--- src/rtl/vga_pkg.sv ---
// ---------------------------------------------------------------------------
// vga_pkg: shared SVGA 800x600@60 timing constants and position type
// Revision: 1.0
// ---------------------------------------------------------------------------
`default_nettype none

package vga_pkg;

  localparam int POS_W = 11;

  localparam int HOR_TOTAL_DEF       = 1056;
  localparam int HOR_BLANK_START_DEF = 800;
  localparam int HOR_SYNC_START_DEF  = 840;
  localparam int HOR_SYNC_STOP_DEF   = 968;

  localparam int VER_TOTAL_DEF       = 628;
  localparam int VER_BLANK_START_DEF = 600;
  localparam int VER_SYNC_START_DEF  = 601;
  localparam int VER_SYNC_STOP_DEF   = 605;

  typedef logic [POS_W-1:0] vga_pos_t;

  function automatic bit axis_params_ok(input int total, input int blank_start,
                                        input int sync_start, input int sync_stop);
    return (sync_start > blank_start) && (sync_stop > sync_start) &&
           (total >= sync_stop) && (total <= 2048);
  endfunction

endpackage

`default_nettype wire

--- src/rtl/vga_axis.sv ---
// ---------------------------------------------------------------------------
// vga_axis: one raster axis - wrapping counter with registered sync/blank decode
// Revision: 1.0
// ---------------------------------------------------------------------------
`default_nettype none

module vga_axis
  import vga_pkg::*;
#(
  parameter int TOTAL       = HOR_TOTAL_DEF,
  parameter int BLANK_START = HOR_BLANK_START_DEF,
  parameter int SYNC_START  = HOR_SYNC_START_DEF,
  parameter int SYNC_STOP   = HOR_SYNC_STOP_DEF
) (
  input  logic     clk,
  input  logic     rst_n,
  input  logic     advance,
  output vga_pos_t count,
  output logic     sync,
  output logic     blank,
  output logic     wrap
);

  localparam vga_pos_t LAST = vga_pos_t'(TOTAL - 1);

  generate
    if (!axis_params_ok(TOTAL, BLANK_START, SYNC_START, SYNC_STOP)) begin : g_param_check
      $error("vga_axis: illegal timing parameters");
    end
  endgenerate

  vga_pos_t count_next;

  assign wrap = advance && (count == LAST);

  always_comb begin
    count_next = count;
    if (wrap)
      count_next = '0;
    else if (advance)
      count_next = count + 1'b1;
  end

  // Flags decode the next count so they land in the same cycle as that count.
  always_ff @(posedge clk) begin
    if (!rst_n) begin
      count <= '0;
      sync  <= 1'b0;
      blank <= 1'b0;
    end else begin
      count <= count_next;
      sync  <= (int'(count_next) >= SYNC_START) && (int'(count_next) < SYNC_STOP);
      blank <= int'(count_next) >= BLANK_START;
    end
  end

endmodule

`default_nettype wire

--- src/rtl/vga_timing.sv ---
// ---------------------------------------------------------------------------
// vga_timing: free-running 800x600@60 raster timing generator; defining
// VGA_FRAME_CNT_EN adds the 16-bit completed-frame counter output frame_cnt.
// Revision: 1.0
// ---------------------------------------------------------------------------
`default_nettype none

module vga_timing
  import vga_pkg::*;
#(
  parameter int HOR_TOTAL_TIME  = HOR_TOTAL_DEF,
  parameter int HOR_BLANK_START = HOR_BLANK_START_DEF,
  parameter int HOR_SYNC_START  = HOR_SYNC_START_DEF,
  parameter int HOR_SYNC_STOP   = HOR_SYNC_STOP_DEF,
  parameter int VER_TOTAL_TIME  = VER_TOTAL_DEF,
  parameter int VER_BLANK_START = VER_BLANK_START_DEF,
  parameter int VER_SYNC_START  = VER_SYNC_START_DEF,
  parameter int VER_SYNC_STOP   = VER_SYNC_STOP_DEF
) (
  input  logic        clk,
  input  logic        rst_n,
  output vga_pos_t    hcount,
  output logic        hsync,
  output logic        hblnk,
  output vga_pos_t    vcount,
  output logic        vsync,
  output logic        vblnk,
  output logic        frame_start
`ifdef VGA_FRAME_CNT_EN
  ,
  output logic [15:0] frame_cnt
`endif
);

  logic h_wrap;
  logic v_wrap;

  vga_axis #(
    .TOTAL       (HOR_TOTAL_TIME),
    .BLANK_START (HOR_BLANK_START),
    .SYNC_START  (HOR_SYNC_START),
    .SYNC_STOP   (HOR_SYNC_STOP)
  ) u_h_axis (
    .clk     (clk),
    .rst_n   (rst_n),
    .advance (1'b1),
    .count   (hcount),
    .sync    (hsync),
    .blank   (hblnk),
    .wrap    (h_wrap)
  );

  vga_axis #(
    .TOTAL       (VER_TOTAL_TIME),
    .BLANK_START (VER_BLANK_START),
    .SYNC_START  (VER_SYNC_START),
    .SYNC_STOP   (VER_SYNC_STOP)
  ) u_v_axis (
    .clk     (clk),
    .rst_n   (rst_n),
    .advance (h_wrap),
    .count   (vcount),
    .sync    (vsync),
    .blank   (vblnk),
    .wrap    (v_wrap)
  );

  // v_wrap only fires on an H wrap, so it marks the next position being 0,0.
  always_ff @(posedge clk) begin
    if (!rst_n)
      frame_start <= 1'b1;
    else
      frame_start <= v_wrap;
  end

`ifdef VGA_FRAME_CNT_EN
  always_ff @(posedge clk) begin
    if (!rst_n)
      frame_cnt <= '0;
    else if (v_wrap)
      frame_cnt <= frame_cnt + 16'd1;
  end
`endif

endmodule

`default_nettype wire

--- config.mk ---
export PLATFORM = asap7
export DESIGN_NAME = vga_timing
export DESIGN_NICKNAME = d
export VERILOG_FILES = /design/src/rtl/vga_pkg.sv /design/src/rtl/vga_axis.sv /design/src/rtl/vga_timing.sv
export SDC_FILE = /design/constraint.sdc
export NUM_CORES = 1
export LEC_CHECK = 0
export BUFFER_PORTS_ARGS = -buffer_cell BUFx2_ASAP7_75t_R
export CAP_MARGIN = 15
export CELL_PAD_IN_SITES_DETAIL_PLACEMENT = 2
export CELL_PAD_IN_SITES_GLOBAL_PLACEMENT = 2
export CORE_AREA = 0.5 0.5 9.1 9.3
export CORNER = BC
export CTS_BUF_LIST = BUFx4_ASAP7_75t_R BUFx8_ASAP7_75t_R
export CTS_CLUSTER_DIAMETER = 8
export CTS_CLUSTER_SIZE = 8
export DETAILED_ROUTE_END_ITERATION = 6
export DIE_AREA = 0 0 9.6 9.8
export GPL_ROUTABILITY_DRIVEN = 0
export HOLD_SLACK_MARGIN = 8.0
export PLACE_DENSITY = 0.77
export SYNTH_ARGS = -nofsm -noshare
export SYNTH_HDL_FRONTEND = slang
export SYNTH_SLANG_ARGS = --single-unit
export TNS_END_PERCENT = 20
--- constraint.sdc ---
# times in ps, capacitances in fF
create_clock -name clk -period 350 [get_ports clk]
set_input_delay 17.5 -clock clk [delete_from_list [all_inputs] [get_ports clk]]
set_output_delay 17.5 -clock clk [all_outputs]
set_load 1 [all_outputs]
==> impl_metrics.yaml, run 1 <==
floorplanning:
  die_h_um: 9.80
  rows: 32
  die_x_um: 9.60
  die_area_um2: 94.1
  core_um2: 73.7
  start_util_pct: 28.8
  io-pin-count: 29
timing:
  hold_viol: 0
  relSlewSlack_pct: 77.2
  fin_crit_ps: 268
  setup_ws_ps: 81.6
  setup_tns_ps: 0
  fmax_ghz: 3.73
  drv_slew: 0
  max_slew.worst_pin.slew_ps: 73.0
  finalSetupViolations: 0
  finalCritPeriodShare_pct: 76.7
  whs_ps: 16.7
  clock_skew_ps: 2.56
  rsz0062_at_grt: "no"
placed_design:
  pre_cts_slack_ps: 74.9
  hpwl_um: 318
  placed_area_um2: 24.2
  place.port_buffers: 28
pwr:
  power_frac_comb_pct: 4.3
  p_int_uw: 143
  p_leak_nw: 14.9
  p_clk_share_pct: 32.0
  ir_drop_mv: 1.82
  p_switching_uw: 42.8
  power_density_nw_per_um2: 7510
  p_sw_share_pct: 23.1
  p_seq_share_pct: 63.7
layout:
  layout_common_cells: "INVx1 (32), BUFx2 (29), DFFHQNx1 (27)"
  n_antenna_cell: 0
  finish.instance_area_um2: 24.7
  finish.net_count: 200
  final_common_cell: "INVx1"
  drive_gt1_share_pct: 33.5
  synthToLayoutAreaGrowth_pct: 16.2
logic_synthesis:
  synth.avg_cell_area_um2: 0.122
  synth_cell_type_count: 27
  synth_cells: 174
  syn_nets: 176
  syn_area_um2: 21.2
  ys_ff_latch: 27
  yosysSeqAreaShare_pct: 37.1
  ys_warn_count: 1
critical_path:
  worstPathRequired_ps: 392
  crit_type: "reg -> reg"
  endpoint_kind: "flop"
  worstPathMaxFanout: 8
  worstPathArrival_ps: 311
  start_kind: "flop"
clock_tree:
  cts_buffers: 3
  htree_levels: 1
  clk_latency_ps: 42
  hold_buffers: 1
  cts_resized: 0
  clk_path_buf_depth: 2
  cts_root_buf: "BUFx4"
  clock_sinks: 27
  cts_setup_buffers: 0
  tritoncts: "done"
  path_clk_slew_ps: 22
global_route:
  grt_pass1_vias: 1514
  gr-total-overflow: 0
  track_usage_pct: 5.84
  grt_pass1_wl_um: 714
  grt_max_degree: 27
detailed_routing:
  viasPerCell: 5.97
  ant_nets: 0
  routed_wl_um: 427
  first_pass_iters: 2
  num_vias: 1558
  drt_iter0_markers: 19
  drc_errors: 0
  routedWlPerCell_um: 1.64
job:
  cap_violations: 0
worst_hold_path:
  min_path_type: "in -> reg"
outcome:
  outcome: "finished clean"
## state kept, by name, summed over array words and instances, names as in the netlist
signal          count
frame_start         1
u_h_axis.blank      1
u_h_axis.count     11
u_h_axis.sync       1
u_v_axis.blank      1
u_v_axis.count     11
u_v_axis.sync       1
## through the flow
step / util, % / cells / total power, mW
2_1_floorplan: - / 174 / 0.129
3_3_place_gp: 32.9 / 256 / 0.131
3_5_place_dp: 32.9 / 256 / 0.131
4_1_cts: 33.5 / 261 / 0.187
5_1_grt: 33.5 / 261 / 0.190
6_report: 33.5 / 261 / 0.185
## worst max-delay path, stage by stage, from the launching register on
cell and delay [ps]:
DFFHQNx1 57, OR4x1 39, OR5x1 57, OR5x2 55
AND2x2 19, AO221x1 19, AO32x1 22
## power groups by stage
| stage | combinational [mW] | clock (mW) | sequential (mW) |
|---|---|---|---|
| 6_report | 0.00790 | 0.0593 | 0.118 |
| 3_3_place_gp | 0.00764 | 0 | 0.123 |
| 5_1_grt | 0.00835 | 0.0633 | 0.118 |
| 2_1_floorplan | 0.00619 | 0 | 0.123 |
| 3_5_place_dp | 0.00772 | 0 | 0.123 |
| 4_1_cts | 0.00802 | 0.0604 | 0.118 |
## cell type report
| type | instances | area, µm² |
|---|---|---|
| fillers | 441 | 49.0 |
| multi-input cells | 105 | 11.1 |
| flip-flops and latches | 27 | 7.87 |
| repair buffers | 29 | 2.11 |
| well taps | 64 | 1.87 |
| inverters | 32 | 1.40 |
| clock buffers | 3 | 0.306 |
| clock inverters | 1 | 0.0583 |
## logic make-up after synthesis
logic type,synth area share (%)
simple gates,35.8
buf+inv,10.8
xor+xnor,6.79
flops,37.1
compound gates,9.47
## synth_stat cells (all sizes together)
cell type | n | area share, %
OA211 | 3 | 1.6
OR5 | 6 | 3.4
OR3 | 13 | 5.4
AND2 | 10 | 4.1
XNOR2 | 8 | 6.0
BUF | 10 | 4.3
AO221 | 1 | 0.69
AO32 | 1 | 0.55
XOR2 | 1 | 0.75
OAI21 | 6 | 3.3
OR2 | 7 | 2.9
NAND2 | 8 | 3.3
AO31 | 1 | 1.1
AND3 | 13 | 5.4
NAND3 | 3 | 2.3
OR4 | 8 | 3.8
OA21 | 2 | 0.96
DFFHQN | 27 | 37
AND4 | 5 | 2.4
AND5 | 1 | 0.55
NOR3 | 1 | 0.75
AO21 | 3 | 1.2
NOR2 | 4 | 1.6
INV | 32 | 6.6
## worst paths after layout
kind                                              startpoint                           end  slack (ps)  cells after the start
worst max-delay path            u_v_axis.count[0]$_SDFF_PN0_     u_v_axis.blank$_SDFF_PN0_          82                      6
worst min-delay path                                   rst_n        frame_start$_SDFF_PN1_          17                      3
worst max register to register  u_v_axis.count[0]$_SDFF_PN0_     u_v_axis.blank$_SDFF_PN0_          82                      6
worst min register to register  u_h_axis.count[0]$_SDFF_PN0_  u_h_axis.count[0]$_SDFF_PN0_          53                      1
## per-layer routing
layer	up-vias	wire length, µm	global-route usage (%)
M7	-	0	0
M6	0	0	0
M5	0	12	1.96
M4	15	23	1.03
M3	66	192	10.4
M2	850	199	15.4
M1	627	-	-
No activity file was read; power rests on OpenSTA's default activity.
==> run 2, diff against run 1 <==
ABC_AREA = 1   (was unset)
CORE_AREA = 0.5 0.5 10.2 10.4   (was 0.5 0.5 9.1 9.3)
DIE_AREA = 0 0 10.7 10.9   (was 0 0 9.6 9.8)
PLACE_DENSITY = 0.75   (was 0.77)
clock period = 270 ps   (was 350 ps; I/O delays follow)
==> impl_metrics.yaml, run 2 <==
critical_path:
  regToRegSetupSlack_ps: 41
  r2r_cells: 9
  start_kind: "flop"
  cp_top_family: "simple AND/OR/NAND/NOR gates"
  path_cells: "NOR2x2, NAND2x2, NOR3x2, NAND2x1, AND2x2, NOR3x1, OR2x2, NAND2x2, NOR2x2"
  slowest_stage: "DFFHQNx1"
  endpoint_kind: "flop"
  worst-path-buf-inv: 0
  slowest_delay_ps: 51
  worstPathRequired_ps: 313
  reg2reg_to: "u_v_axis.sync$_SDFF_PN0_"
  worstPathMaxFanout: 11
  crit_type: "reg -> reg"
  r2r-start: "u_h_axis.count[0]$_SDFF_PN0_"
  worstPathArrival_ps: 271
floorplanning:
  io-pin-count: 29
  die_area_um2: 117
  rows: 36
  die_h_um: 10.9
  start_util_pct: 29.4
  core_um2: 93.4
  die_x_um: 10.7
detailed_routing:
  num_vias: 1743
  top_layer: "M5"
  routed_wl_um: 516
  wl_m4_um: 16
  viasPerCell: 5.33
  routedWlPerCell_um: 1.58
  drc_errors: 0
  ant_nets: 0
  first_pass_iters: 2
  drt_iter0_markers: 26
  wl_m2_um: 229
  wl_m3_um: 258
logic_synthesis:
  yosys-top-cells-area: "DFFHQNx1 (29%), NOR2x1 (11%), NAND2x1 (9.2%), INVx1 (4.8%), NAND2x2 (4.8%)"
  yosys-top-cells-count: "NOR2x1 (34), INVx1 (30), NAND2x1 (29)"
  ys_warn_count: 1
  synth.avg_cell_area_um2: 0.123
  yosysSeqAreaShare_pct: 28.6
  yosys_most_used_dff: "DFFHQNx1"
  async_flop_share_pct: 0
  synth_cells: 224
  synth_top_area_share_pct: 28.6
  post-synth-top-count-cell: "NOR2x1"
  ys_ff_latch: 27
  yosys.area.top_type: "DFFHQNx1"
  syn_area_um2: 27.5
  syn_nets: 226
  synth_cell_type_count: 29
global_route:
  gr-total-overflow: 0
  track_usage_pct: 5.86
  grt_max_degree: 16
  grt_pass1_vias: 1840
  grt_pass1_wl_um: 865
clock_tree:
  tritoncts: "done"
  clk_path_buf_depth: 2
  cts_buffers: 3
  cts_root_buf: "BUFx4"
  htree_levels: 1
  path_clk_slew_ps: 23
  cts_setup_buffers: 0
  clk_latency_ps: 42
  clock_sinks: 27
layout:
  n_antenna_cell: 0
  fillers: 562
  layout_common_cells: "NOR2x1 (34), BUFx2 (31), INVx1 (30)"
  drive_gt1_share_pct: 33.7
  synthToLayoutAreaGrowth_pct: 15.7
  final_common_cell: "NOR2x1"
  ff_latch_area_um2: 7.87
  reg_top3: "u_h_axis.count (11), u_v_axis.count (11)"
  final_cell_count_no_fill: 327
  finish.net_count: 258
  multiInputGateArea_um2: 17.4
worst_hold_path:
  worstHoldStart: "rst_n"
  min_path_cells: 4
  hold_end: "u_v_axis.count[8]$_SDFF_PN0_"
  min_path_type: "in -> reg"
timing:
  drv_slew: 0
  clock_skew_ps: 2.40
  finalSetupViolations: 0
  whs_ps: 17.4
  hold_viol: 0
  max_slew.worst_pin.slew_ps: 62.2
  fmax_ghz: 4.37
  finalCritPeriodShare_pct: 84.7
  rsz0062_at_grt: "no"
  relSlewSlack_pct: 80.6
  fin_crit_ps: 229
  setup_tns_ps: 0
  setup_ws_ps: 41.3
placed_design:
  hpwl_um: 431
  dp_cells: 320
  place.port_buffers: 28
  pre_cts_slack_ps: 34.9
pwr:
  ir_drop_mv: 1.92
  power_density_nw_per_um2: 7610
  p_leak_nw: 18.9
  total_power_uw: 242
job:
  cap_violations: 0
outcome:
  outcome: "finished clean"
-- run 2: cell types whose count changed after synthesis, sizes merged, moves of 8 or more --
cell,before,now
OR3,13,1
OR4,8,0
NOR2,4,41
NAND2,8,38
NOR3,1,9
AOI21,0,10
AND3,13,4
-- run 2: worst min-delay path: cells and delay by family --
family	cells	cell delay, ps
buffers and inverters	3	41
and+or+nand+nor	1	17
-- run 2: where the power goes --
group	switching, mW	internal [mW]
clock	0.0496	0.0283
combinational	0.00669	0.00503
sequential	0.00161	0.151
-- run 2: stage by stage --
step / utilization, % / area, µm²
final: 34.1 / 31.8
after global routing: 34.1 / 31.8
after CTS: 34.1 / 31.8
after detailed placement: 33.4 / 31.2
after floorplan: - / 27.5
after global placement: 33.4 / 31.2
-- run 2: final cells by class --
type / instances / area share (%)
clock buffers: 3 / 0.962
repair buffers: 33 / 7.65
inverters: 35 / 5.08
multi-input cells: 156 / 54.8
flip-flops and latches: 27 / 24.7
clock inverters: 1 / 0.183
well taps: 72 / 6.60
-- run 2: logic make-up (layout without fill, tap and decap cells) --
group | after synthesis | count (layout) | share of synthesized area [%]
xor gates and xnor gates | 8 | 8 | 4.66
buffers and inverters | 41 | 72 | 8.00
AOI/OAI and AO/OA | 29 | 29 | 11.5
DFF | 27 | 27 | 28.6
and+or+nand+nor | 119 | 119 | 47.2
-- run 2: repair_timing --
action,in CTS,in global routing
resized for setup,0,0
hold buffers,3,0
endpoints found under the hold margin,10,0
-- run 2: routing by layer --
| metal | track usage (%) | up-vias |
|---|---|---|
| M7 | 0 | - |
| M6 | 0 | 0 |
| M5 | 1.38 | 0 |
| M4 | 1.24 | 17 |
| M3 | 11.9 | 33 |
| M2 | 13.7 | 948 |
| M1 | - | 745 |
-- run 2: worst max-delay path by stage --
stage	depth (start not counted)	from	end
detailed placement	9	u_h_axis.count[0]$_SDFF_PN0_	u_v_axis.sync$_SDFF_PN0_
global placement	9	u_h_axis.count[0]$_SDFF_PN0_	u_v_axis.sync$_SDFF_PN0_
finish	9	u_h_axis.count[0]$_SDFF_PN0_	u_v_axis.sync$_SDFF_PN0_
floorplan	10	u_h_axis.count[0]$_SDFF_PN0_	u_v_axis.blank$_SDFF_PN0_
global route	9	u_h_axis.count[0]$_SDFF_PN0_	u_v_axis.sync$_SDFF_PN0_
CTS	9	u_h_axis.count[0]$_SDFF_PN0_	u_v_axis.sync$_SDFF_PN0_
